--- src/rtl/load_store_unit.sv ---
// rtl/load_store_unit.sv - initiator side of the CPU data-memory interface
//
// Takes one load/store at a time over req_valid/req_ready. It checks alignment,
// drives the data-memory strobes, waits MEM_LATENCY extra cycles for loads and
// returns a one-cycle response. Load data is sign- or zero-extended.
//
// Ports:
//   clk, reset                      clock, synchronous active-high reset
//   req_valid/req_ready             request handshake (accept on valid && ready)
//   req_is_store, req_size,         request fields, latched on accept
//   req_signed, req_addr, req_wdata
//   resp_valid, resp_rdata,         one-cycle response; rdata/fault held until next
//   resp_fault
//   memRead, memWrite, address,     data-memory side; address/writeData/Byte_Warning
//   writeData, Byte_Warning,        hold their last value while idle
//   readData
module load_store_unit #(
  parameter int MEM_LATENCY = 0,
  parameter int CNT_W       = 4
) (
  input  logic        clk,
  input  logic        reset,
  input  logic        req_valid,
  output logic        req_ready,
  input  logic        req_is_store,
  input  logic [1:0]  req_size,
  input  logic        req_signed,
  input  logic [31:0] req_addr,
  input  logic [31:0] req_wdata,
  output logic        resp_valid,
  output logic [31:0] resp_rdata,
  output logic        resp_fault,
  output logic        memRead,
  output logic        memWrite,
  output logic [31:0] address,
  output logic [31:0] writeData,
  output logic [1:0]  Byte_Warning,
  input  logic [31:0] readData
);

  typedef enum logic [1:0] {IDLE, ACCESS, WAIT, RESP} state_t;

  // Counter value on which readData is sampled in WAIT.
  localparam int LAST_I = (MEM_LATENCY > 0) ? MEM_LATENCY - 1 : 0;
  localparam logic [CNT_W-1:0] LAST = LAST_I[CNT_W-1:0];
  localparam logic [CNT_W-1:0] ONE  = {{(CNT_W-1){1'b0}}, 1'b1};

  state_t            state, state_nxt;
  logic              is_store_q, signed_q;
  logic [1:0]        size_q, lane_q;
  logic [31:0]       addr_q, wdata_q;
  logic [1:0]        bw_q;
  logic [CNT_W-1:0]  cnt_q;
  logic [31:0]       rdata_q;
  logic              fault_q;

  logic              accept, fault_in, load_done;
  logic [31:0]       store_data;

  function automatic logic [31:0] extend(input logic [31:0] word,
                                         input logic [1:0]  lane,
                                         input logic [1:0]  size,
                                         input logic        sgn);
    logic [31:0] sh;
    sh = word >> {lane, 3'b000};
    case (size)
      2'b10:   extend = sgn ? {{24{sh[7]}}, sh[7:0]} : {24'b0, sh[7:0]};
      2'b01:   extend = sgn ? {{16{sh[15]}}, sh[15:0]} : {16'b0, sh[15:0]};
      default: extend = word;
    endcase
  endfunction

  assign accept   = req_valid && (state == IDLE);
  assign fault_in = (req_size == 2'b11) ||
                    (req_size == 2'b01 && req_addr[0]) ||
                    (req_size == 2'b00 && req_addr[1:0] != 2'b00);

  // Narrow stores are replicated across all lanes so the memory can pick its lane.
  always_comb begin
    store_data = req_wdata;
    case (req_size)
      2'b10:   store_data = {4{req_wdata[7:0]}};
      2'b01:   store_data = {2{req_wdata[15:0]}};
      default: store_data = req_wdata;
    endcase
  end

  assign load_done = !is_store_q &&
                     ((state == ACCESS && MEM_LATENCY == 0) ||
                      (state == WAIT && cnt_q == LAST));

  always_comb begin
    state_nxt = state;
    case (state)
      IDLE:   if (accept) state_nxt = fault_in ? RESP : ACCESS;
      ACCESS: state_nxt = (is_store_q || MEM_LATENCY == 0) ? RESP : WAIT;
      WAIT:   if (cnt_q == LAST) state_nxt = RESP;
      RESP:   state_nxt = IDLE;
      default: state_nxt = IDLE;
    endcase
  end

  always_ff @(posedge clk) begin
    if (reset) begin
      state      <= IDLE;
      is_store_q <= 1'b0;
      signed_q   <= 1'b0;
      size_q     <= 2'b00;
      lane_q     <= 2'b00;
      addr_q     <= 32'b0;
      wdata_q    <= 32'b0;
      bw_q       <= 2'b00;
      cnt_q      <= '0;
      rdata_q    <= 32'b0;
      fault_q    <= 1'b0;
    end else begin
      state <= state_nxt;
      if (accept) begin
        is_store_q <= req_is_store;
        signed_q   <= req_signed;
        size_q     <= req_size;
        lane_q     <= req_addr[1:0];
        if (fault_in) begin
          rdata_q <= 32'b0;
          fault_q <= 1'b1;
        end else if (req_is_store) begin
          addr_q  <= req_addr;
          bw_q    <= req_size;
          wdata_q <= store_data;
        end else begin
          // Loads always fetch the whole aligned word and extract locally.
          addr_q <= {req_addr[31:2], 2'b00};
          bw_q   <= 2'b00;
        end
      end
      if (state == ACCESS) cnt_q <= '0;
      else if (state == WAIT) cnt_q <= cnt_q + ONE;
      if (state == ACCESS && is_store_q) begin
        rdata_q <= 32'b0;
        fault_q <= 1'b0;
      end
      if (load_done) begin
        rdata_q <= extend(readData, lane_q, size_q, signed_q);
        fault_q <= 1'b0;
      end
    end
  end

  // All outputs are forced low for as long as reset is held.
  assign req_ready    = !reset && (state == IDLE);
  assign resp_valid   = !reset && (state == RESP);
  assign resp_rdata   = reset ? 32'b0 : rdata_q;
  assign resp_fault   = !reset && fault_q;
  assign memRead      = !reset && ((state == ACCESS && !is_store_q) || state == WAIT);
  assign memWrite     = !reset && (state == ACCESS) && is_store_q;
  assign address      = reset ? 32'b0 : addr_q;
  assign writeData    = reset ? 32'b0 : wdata_q;
  assign Byte_Warning = reset ? 2'b00 : bw_q;

endmodule

--- config.mk ---
export PLATFORM = ihp-sg13g2
export DESIGN_NAME = load_store_unit
export DESIGN_NICKNAME = d
export VERILOG_FILES = /design/src/rtl/load_store_unit.sv
export SDC_FILE = /design/constraint.sdc
export NUM_CORES = 1
export LEC_CHECK = 0
export ABC_CLOCK_PERIOD_IN_PS = 3200
export BUFFER_PORTS_ARGS = -buffer_cell sg13g2_buf_2
export CAP_MARGIN = 10
export CORE_ASPECT_RATIO = 0.8
export CORE_MARGIN = 20
export CORE_UTILIZATION = 45
export DETAILED_ROUTE_END_ITERATION = 10
export GPL_ROUTABILITY_DRIVEN = 0
export PLACE_DENSITY = 0.71
export SYNTH_ARGS = -nofsm -noshare
export SYNTH_HDL_FRONTEND = slang
export SYNTH_SLANG_ARGS = --single-unit
--- constraint.sdc ---
create_clock -name clk -period 3.2 [get_ports clk]
set_clock_uncertainty 0.2 [all_clocks]
set_input_delay 0.32 -clock clk [delete_from_list [all_inputs] [get_ports clk]]
set_output_delay 0.32 -clock clk [all_outputs]
set_load 0.02 [all_outputs]
--- ihp-sg13g2_excerpts/config.mk ---
# Excerpt of ihp-sg13g2/config.mk
# A value set with ?= is a default, which the design's own settings replace.
export DONT_USE_CELLS += \
sg13g2_lgcp_1 \
sg13g2_sighold \
sg13g2_slgcp_1 \
sg13g2_dfrbp_2
export MIN_ROUTING_LAYER    ?= Metal2
export MAX_ROUTING_LAYER    ?= Metal5
--- ihp-sg13g2_excerpts/tech.lef ---
# Excerpt of ihp-sg13g2/lef/sg13g2_tech.lef
LAYER Metal1
  TYPE ROUTING ;
  DIRECTION HORIZONTAL ;
  PITCH 0.42 ;
  WIDTH 0.16 ;
END Metal1
LAYER Metal2
  TYPE ROUTING ;
  DIRECTION VERTICAL ;
  PITCH 0.48 ;
  WIDTH 0.20 ;
END Metal2
LAYER Metal3
  TYPE ROUTING ;
  DIRECTION HORIZONTAL ;
  PITCH 0.42 ;
  WIDTH 0.20 ;
END Metal3
LAYER Metal4
  TYPE ROUTING ;
  DIRECTION VERTICAL ;
  PITCH 0.48 ;
  WIDTH 0.20 ;
END Metal4
LAYER Metal5
  TYPE ROUTING ;
  DIRECTION HORIZONTAL ;
  PITCH 0.42 ;
  WIDTH 0.20 ;
END Metal5
# Excerpt of ihp-sg13g2/lef/sg13g2_stdcell.lef
SITE CoreSite
  CLASS CORE ;
  SIZE 0.48 BY 3.78 ;
END CoreSite
--- ihp-sg13g2_excerpts/setRC.tcl ---
# Excerpt of ihp-sg13g2/setRC.tcl
# kohm/um and pF/um, for estimates until the routed wires are extracted.
set_layer_rc -layer Metal2 -resistance 2.53519E-03 -capacitance 1.69121E-04
set_layer_rc -layer Metal3 -resistance 1.54329E-03 -capacitance 1.82832E-04
set_layer_rc -layer Metal4 -resistance 6.31424E-04 -capacitance 1.66454E-04
set_layer_rc -layer Metal5 -resistance 6.84051E-04 -capacitance 8.57431E-05
set_wire_rc -signal -resistance 2.07259E-03 -capacitance 1.73072E-04
set_wire_rc -clock -resistance 2.48603E-03 -capacitance 1.44812E-04
--- ihp-sg13g2_excerpts/cells.lib ---
/* An excerpt, not the whole library; the values are those that the flow read. It holds, for a
   selection of cell families, the type with the most total area after synthesis. It also covers
   part of the worst setup path after synthesis. Some of that path's arcs have their delay table, in
   full. Further tables are examples, with their first few index points only. Other cells,
   attributes and tables are omitted. */
/* ihp-sg13g2/lib/sg13g2_stdcell_typ_1p20V_25C.lib */
library (sg13g2_stdcell_typ_1p20V_25C) {
  delay_model : table_lookup;
  capacitive_load_unit (1,pf);
  leakage_power_unit : "1pW";
  time_unit : "1ns";
  voltage_unit : "1V";
  input_threshold_pct_fall : 50;
  input_threshold_pct_rise : 50;
  nom_temperature : 25;
  nom_voltage : 1.2;
  output_threshold_pct_fall : 50;
  output_threshold_pct_rise : 50;
  slew_lower_threshold_pct_fall : 20;
  slew_lower_threshold_pct_rise : 20;
  slew_upper_threshold_pct_fall : 80;
  slew_upper_threshold_pct_rise : 80;
  operating_conditions (sg13g2_stdcell_typ_1p20V_25C) {
    process : 1;
    temperature : 25;
    voltage : 1.2;
  }
  lu_table_template (TIMING_DELAY_7x7ds1) {
    variable_1 : input_net_transition;
    variable_2 : total_output_net_capacitance;
  }
  power_lut_template (passive_POWER_7x1ds1) {
    variable_1 : input_transition_time;
  }
  cell (sg13g2_buf_1) {
    area : 7.2576;
    pin (X) {
      direction : "output";
      function : "A";
      max_capacitance : 0.3;
      timing () {
        related_pin : "A";
        timing_sense : positive_unate;
        timing_type : combinational;
        cell_fall (TIMING_DELAY_7x7ds1) {
          index_1 ("0.0186, 0.0966, 0.174, 0.3294, 0.6408, 1.263, 2.5074");
          index_2 ("0.001, 0.0234, 0.039, 0.0648, 0.108, 0.18, 0.3");
          values ( \
            "0.0526983, 0.107891, 0.142774, 0.200168, 0.296146, 0.455843, 0.722237", \
            "0.0854813, 0.142136, 0.177085, 0.234525, 0.330515, 0.491617, 0.756459", \
            "0.105421, 0.163464, 0.198522, 0.256115, 0.352066, 0.511884, 0.778005", \
            "0.132725, 0.194589, 0.229552, 0.287209, 0.383192, 0.54323, 0.809102", \
            "0.16867, 0.237272, 0.27227, 0.32979, 0.425438, 0.585066, 0.851331", \
            "0.212305, 0.292907, 0.329177, 0.387075, 0.482603, 0.641712, 0.908017", \
            "0.262584, 0.362418, 0.402889, 0.463657, 0.559591, 0.719389, 0.985341" \
          );
        }
      }
    }
    pin (A) {
      direction : "input";
      capacitance : 0.00226339;
      rise_capacitance : 0.00229273;
      fall_capacitance : 0.00223405;
    }
  }
  cell (sg13g2_dfrbpq_1) {
    area : 48.9888;
    cell_leakage_power : 510.516;
    pin (Q) {
      direction : "output";
      function : "IQ";
      max_capacitance : 0.3;
    }
    pin (CLK) {
      direction : "input";
      capacitance : 0.00276968;
      rise_capacitance : 0.00296935;
      fall_capacitance : 0.00253673;
      internal_power () {
        rise_power (passive_POWER_7x1ds1) {
          index_1 ("0.0186, 0.0966");
          values ( \
            "0.0110468, 0.0106605" \
          );
        }
      }
    }
    pin (D) {
      direction : "input";
      capacitance : 0.00141962;
      rise_capacitance : 0.00140953;
      fall_capacitance : 0.00142972;
    }
    pin (RESET_B) {
      direction : "input";
      capacitance : 0.00508666;
      rise_capacitance : 0.00509659;
      fall_capacitance : 0.00507838;
    }
    ff (IQ,IQN) {
      clear : "RESET_B'";
      clocked_on : "CLK";
      next_state : "D";
    }
  }
  cell (sg13g2_mux2_1) {
    area : 18.144;
    cell_leakage_power : 246.339;
    pin (X) {
      direction : "output";
      function : "(!S*A0)+(S*A1)";
      max_capacitance : 0.3;
    }
    pin (A0) {
      direction : "input";
      capacitance : 0.00278055;
      rise_capacitance : 0.00282301;
      fall_capacitance : 0.00273808;
    }
    pin (A1) {
      direction : "input";
      capacitance : 0.00288461;
      rise_capacitance : 0.0029269;
      fall_capacitance : 0.00284232;
    }
    pin (S) {
      direction : "input";
      capacitance : 0.00505031;
      rise_capacitance : 0.00509659;
      fall_capacitance : 0.00500403;
    }
  }
  cell (sg13g2_nand2_1) {
    area : 7.2576;
    cell_leakage_power : 81.2456;
    pin (Y) {
      direction : "output";
      function : "!(A*B)";
      max_capacitance : 0.3;
    }
    pin (A) {
      direction : "input";
      capacitance : 0.00288593;
      rise_capacitance : 0.00292764;
      fall_capacitance : 0.00284422;
    }
    pin (B) {
      direction : "input";
      capacitance : 0.00297812;
      rise_capacitance : 0.00309603;
      fall_capacitance : 0.0028602;
    }
  }
  cell (sg13g2_nor2b_1) {
    area : 9.072;
    cell_leakage_power : 130.258;
    pin (Y) {
      direction : "output";
      function : "!(A+!B_N)";
      max_capacitance : 0.3;
    }
    pin (A) {
      direction : "input";
      capacitance : 0.00292348;
      rise_capacitance : 0.00299738;
      fall_capacitance : 0.00284958;
    }
    pin (B_N) {
      direction : "input";
      capacitance : 0.00226593;
      rise_capacitance : 0.00229613;
      fall_capacitance : 0.00223574;
    }
  }
  cell (sg13g2_nor3_1) {
    area : 9.072;
    pin (Y) {
      direction : "output";
      function : "!(A+B+C)";
      max_capacitance : 0.3;
      timing () {
        related_pin : "B";
        timing_sense : negative_unate;
        timing_type : combinational;
        cell_rise (TIMING_DELAY_7x7ds1) {
          index_1 ("0.0186, 0.0966, 0.174, 0.3294, 0.6408, 1.263, 2.5074");
          index_2 ("0.001, 0.0234, 0.039, 0.0648, 0.108, 0.18, 0.3");
          values ( \
            "0.0713288, 0.270165, 0.406929, 0.632144, 1.00944, 1.63824, 2.68612", \
            "0.0964829, 0.298894, 0.436026, 0.66196, 1.03993, 1.66866, 2.71678", \
            "0.112423, 0.325133, 0.462346, 0.688677, 1.06671, 1.69619, 2.74478", \
            "0.133441, 0.375226, 0.51581, 0.743072, 1.12124, 1.75103, 2.80035", \
            "0.161297, 0.45986, 0.614888, 0.851935, 1.23404, 1.86441, 2.91316", \
            "0.203621, 0.587076, 0.772111, 1.03961, 1.44614, 2.08793, 3.13766", \
            "0.268895, 0.768212, 1.00489, 1.33168, 1.80298, 2.50073, 3.58586" \
          );
        }
      }
    }
    pin (A) {
      direction : "input";
      capacitance : 0.00301098;
      rise_capacitance : 0.00297013;
      fall_capacitance : 0.00305182;
    }
    pin (B) {
      direction : "input";
      capacitance : 0.00302226;
      rise_capacitance : 0.00301265;
      fall_capacitance : 0.00303188;
    }
    pin (C) {
      direction : "input";
      capacitance : 0.00289876;
      rise_capacitance : 0.00297618;
      fall_capacitance : 0.00282134;
    }
  }
}
[After elaboration in Yosys (flattened, before gate mapping)]
Index checks and enable logic that the tools add are counted.
Word-level totals
  register bits: 111
  output and inout port bits: 103
Cells by class
  bitwise operators: 1
  mux-type cells: 18
  equality and inequality tests: 10
  add/subtract/negate cells: 1
  shift-type cells: 1
  reduce and logical (&&, ||, !) cells: 32
Operator list (number)
  two-way mux 32 bit: 9
  case mux 32 bit (2 select lines): 2
  >> shifter 32 x 5 -> 16 bit: 1
  logical AND 1 bit: 13
  two-way mux 2 bit: 6
  equality test 2 bit, second input constant: 5
  case mux 2 bit (4 select lines): 1
  AND reduction 2 bit: 4
  equality test 2 x 1 -> 1 bit, second input constant: 3
  nonzero test 3 bit: 2
  adder 4 x 1 -> 4 bit, second input constant: 1
  zero test 2 bit: 2
  zero test 4 bit: 1
  logical OR 1 bit: 4
  AND reduction 3 bit: 1
  OR reduction 3 bit: 1
  zero test 1 bit: 2
  inequality test 2 x 1 -> 1 bit, second input constant: 1
  inequality test 2 bit, second input constant: 1
  nonzero test 2 bit: 1
  OR reduction 2 bit: 1
  inverter 1 bit: 1

[Longest topological paths before layout]
  word-level depth: 8
  mapped depth: 9
  gate-level depth less buffers: 5

[Least setup slack after synthesis]
No wires, ideal clock.
  path type: input -> output
  start point: input port reset
  end point: output port memWrite
  setup slack: 1697 ps
  cell stages on the path: 4
  data required time: 2680 ps
  arrival time: 983 ps
  buffers on the path: 3
  cells stage by stage: buf_1 > buf_1 > buf_1 > nor3_1
On the way
  longest elaborated chain between the ends: 3
Ends and longest elaborated chain
  start: declaration: line 22  | input logic reset,
  zero test 1 bit: line 155  | assign memWrite = !reset && (state == ACCESS) && is_store_q;
  logical AND 1 bit (2 in series): line 155
  end: declaration: line 34  | output logic memWrite,
Every way passes these cells.

[Worst setup path after layout]
  start point: input port req_valid
  end point: register rdata_q[25]
On the way
  longest elaborated chain between the ends: 3
Ends and longest elaborated chain
  start: declaration: line 23  | input logic req_valid,
  logical AND 1 bit: line 73  | assign accept = req_valid && (state == IDLE);
  nonzero test 3 bit (no source line)
  AND reduction 2 bit (no source line)
  end signal: assignment: line 143  | rdata_q <= extend(readData, lane_q, size_q, signed_q);
  end: declaration: line 54  | logic [31:0] rdata_q;
Every way passes these cells.
A chain may end at the register's enable or synchronous reset.

[Cells and area after synthesis, for the excerpt's cell types]
Cells by type
  dfrbpq_1: number 111, area of all instances 5437.8 µm²
  nand2_1: number 139, area of all instances 1008.8 µm²
  nor2b_1: number 108, area of all instances 979.8 µm²
  mux2_1: number 35, area of all instances 635.0 µm²
  buf_1: number 32, area of all instances 232.2 µm²
  nor3_1: number 20, area of all instances 181.4 µm²
  types not in the excerpt (27): number 319, area of all instances 3090.3 µm²
  total: number 764, area of all instances 11565.4 µm²

[Slew, load and delay along the worst setup path after synthesis]
No wires, ideal clock.
Start of the path
  path type: input -> output
  arrival at the input port: 0.3200 ns
Arcs
  buf_1: timing arc A->X, edge in and out fall->fall, input transition 0.0000 ns, fanout 10, load 0.0248 pF, arc delay 0.1029 ns
  buf_1: timing arc A->X, edge in and out fall->fall, input transition 0.0839 ns, fanout 10, load 0.0250 pF, arc delay 0.1401 ns
  buf_1: timing arc A->X, edge in and out fall->fall, input transition 0.0850 ns, fanout 10, load 0.0298 pF, arc delay 0.1513 ns
  nor3_1: timing arc B->Y, edge in and out fall->rise, input transition 0.0992 ns, fanout 1, load 0.0200 pF, arc delay 0.2690 ns
End of the path
  arrival time: 0.9833 ns
  data required time: 2.6800 ns
  setup slack: 1.6967 ns

==> reports/qor.csv <==
metric,value,unit
status,"complete, but fails checks",
violations,fanout limit,
clock_latency,300,ps
antenna_found_initial,0,
htreeDepth,4,
seq_power_share,0.555,
cts_tree,done,
tap_cells,0,
avgSynthCellArea,15.14,um^2
ios,206,
cp.arrival,1850,ps
area_delta_synth_final,32.60,%
fp.dieH,183.4,um
power_density,238.3,mW/mm^2
yosys_warnings,1,
metal2_length,14320,um
die-area,0.04021,mm^2
cts.reportedPaths.clkPinSlew,30,ps
cts_root_buf,buf_8,
dieWidth,219.3,um
grt_pass1_wl,42660,um
finalNonFillerCells,1132,
ant_nets,0,
initial_core_util,0.4619,
critPathKind,input port to flip-flop,
vias,6071,
synth.top_cells.by_area,"dfrbpq_1 47%, nand2_1 8.7%, nor2b_1 8.5%",
grt_start_max_net_pins,17,
final_nets,1236,
grtUsageTotal,0.09215,
worst_pin_slew,473.6,ps
p_sw,0.0006848,W
relSlewSlack,0.8111,
setup_viol,0,
finalHoldViolations,0,
end_kind,flip-flop,
port_buffers,205,
synth_cells,764,
netlist.area_leader.share,0.4702,
yosys.area_share.simple,0.2642,
seq_area_frac_synth,0.4702,
initialDrtViolationCount,382,
rows,37,
rsz0062_at_grt,false,
wl_metal4,388,um
drc,0,
grt_overflow,0,
synth-main-ff-cell,dfrbpq_1,
dp_hpwl,22760,um
drv_cap,0,
core,0.02504,mm^2
intPower,0.002969,W
wirelength,27820,um
synthXorXnorAreaFrac,0.003765,
diodes,0,
cts_setup_buffers,0,
syn_area,0.01157,mm^2
worst_setup_path_start_kind,input port,
clkSinkCount,111,
fin_crit,1873,ps
dp_cells,1086,
first_global_vias,6458,
drt_pass1_iterations,4,
wire_per_inst,24.57,um
p_leak,694.2,nW
numCtsBuffers,17,
via_per_inst,5.363,
fmax,0.5338,GHz
power_frac_clock,0.310,
wl_metal3,13110,um
synth-seq-cells,111,
combPwrFrac,0.135,
drv_fanout,1,
finalSetupTns,0,ps
p_sw_frac,0.1874,
ys_types,33,
report.final.slew_viol_count,0,
finalCritPeriodShare,0.5854,
crit_required,3180,ps
vdd_drop_max,5.067,mV
synth_mux_area_frac,0.05820,
synth_compound_area_frac,0.1419,
worstPathMaxFanout,8,
hp-class,input port to flip-flop,
yosysTopAreaCell,dfrbpq_1,
post_route_cells_drive_above_1_share,0.2111,
nFillCells,1356,
clock_path_buffers,2,
synth_comb_area_leader,simple AND/OR/NAND/NOR gates,
layout make-up:
class,count,area (um^2),area share
clock buffers,17,749.3,0.04886
clock inverters,1,5.443,0.0003549
inverters,10,54.43,0.003549
multi-input cells,575,5414,0.3530
flip-flops and latches,111,5438,0.3545
tie cells,111,805.6,0.05253
repair buffers,307,2870,0.1872
cell usage in the layout (no fill, tap or decap), types with 2 or more instances in the layout:
| master | count |
|---|---|
| or2_1 | 3 |
| nand3_1 | 4 |
| o21ai_1 | 49 |
| mux2_1 | 35 |
| buf_1 | 73 |
| buf_8 | 2 |
| a21oi_1 | 66 |
| nand2b_1 | 13 |
| nor2_1 | 51 |
| nand2_2 | 10 |
| nor2b_1 | 108 |
| nor3_1 | 20 |
| buf_2 | 205 |
| nand2_1 | 139 |
| dfrbpq_1 | 111 |
| dlygate4sd3_1 | 28 |
| inv_1 | 11 |
| a21o_1 | 12 |
| and2_1 | 13 |
| tiehi | 111 |
| xnor2_1 | 2 |
| a22oi_1 | 37 |
| a221oi_1 | 2 |
| buf_16 | 16 |
| nor2_2 | 3 |
per-layer routing:
| layer | vias to the layer above | global-route usage | share of wire |
|---|---|---|---|
| Metal1 | 3248 | - | - |
| Metal2 | 2749 | 0.2156 | 0.51 |
| Metal3 | 74 | 0.1590 | 0.47 |
| Metal4 | 0 | 0 | 0.014 |
| Metal5 | - | 0 | 0 |
cell families after synthesis:
logic type,count (synthesis)
other,1
DFF,111
xor gates and xnor gates,3
buffers and inverters,77
muxes,36
and+or+nand+nor,369
AOI/OAI and AO/OA,167
flip-flops by register name (all words and copies together), names as in the netlist:
register    cells
fault_q         1
signed_q        1
cnt_q           4
bw_q            2
lane_q          2
size_q          2
is_store_q      1
rdata_q        32
state           2
addr_q         32
wdata_q        32
final timing paths:
check                          start                       end  slack, ps  depth (start not counted)
max                        req_valid  rdata_q[25]$_SDFFE_PP0P_       1330                          8
min                     req_addr[13]   addr_q[13]$_SDFFE_PP0P_         20                          3
max reg2reg   lane_q[1]$_SDFFE_PP0P_  rdata_q[18]$_SDFFE_PP0P_       1340                          7
min reg2reg  addr_q[15]$_SDFFE_PP0P_   addr_q[15]$_SDFFE_PP0P_        100                          2
power groups by stage:
stage	Clock, W	Combinational [W]	Sequential [W]
floorplan	0	0.000331	0.00203
global placement	0	0.000463	0.00204
detailed placement	0	0.000467	0.00205
CTS	0.00116	0.000490	0.00203
global route	0.00121	0.000542	0.00203
finish	0.00113	0.000493	0.00203
through the flow:
| step | area, um^2 | power, W | setup slack [ps] | hold WS [ps] | util |
|---|---|---|---|---|---|
| floorplan | 12370 | 0.002363 | 1697 | 75.55 | - |
| global placement | 14130 | 0.002508 | 1224 | 84.30 | 0.5641 |
| detailed placement | 14130 | 0.002513 | 1184 | 89.69 | 0.5641 |
| CTS | 15340 | 0.003674 | 1316 | 3.767 | 0.6125 |
| global route | 15340 | 0.003784 | 1177 | 3.935 | 0.6125 |
| finish | 15340 | 0.003654 | 1327 | 16.60 | 0.6125 |
cell usage after synthesis, drive strengths merged, types with 2 or more instances:
cell type  count
nor2          54
a21oi         67
nor4           2
a21o          12
mux2          35
dfrbpq       111
xnor2          2
o21ai         49
buf           67
and2          13
nand3          4
a22oi         37
or2            3
a221oi         2
nor2b        108
inv           10
nor3          21
nand2        149
nand2b        13
repair_timing:
action	4_1_cts	5_1_grt
hold buffers	28	0
hold endpoints to repair	28	0
resized for setup	0	0
critical path, stage by stage:
cell	delay (ps)
dlygate4sd3_1	370
buf_2	100
and2_1	150
a221oi_1	330
buf_1	260
buf_1	170
a22oi_1	100
nand2_2	50
(Power assumes the default switching activity.)
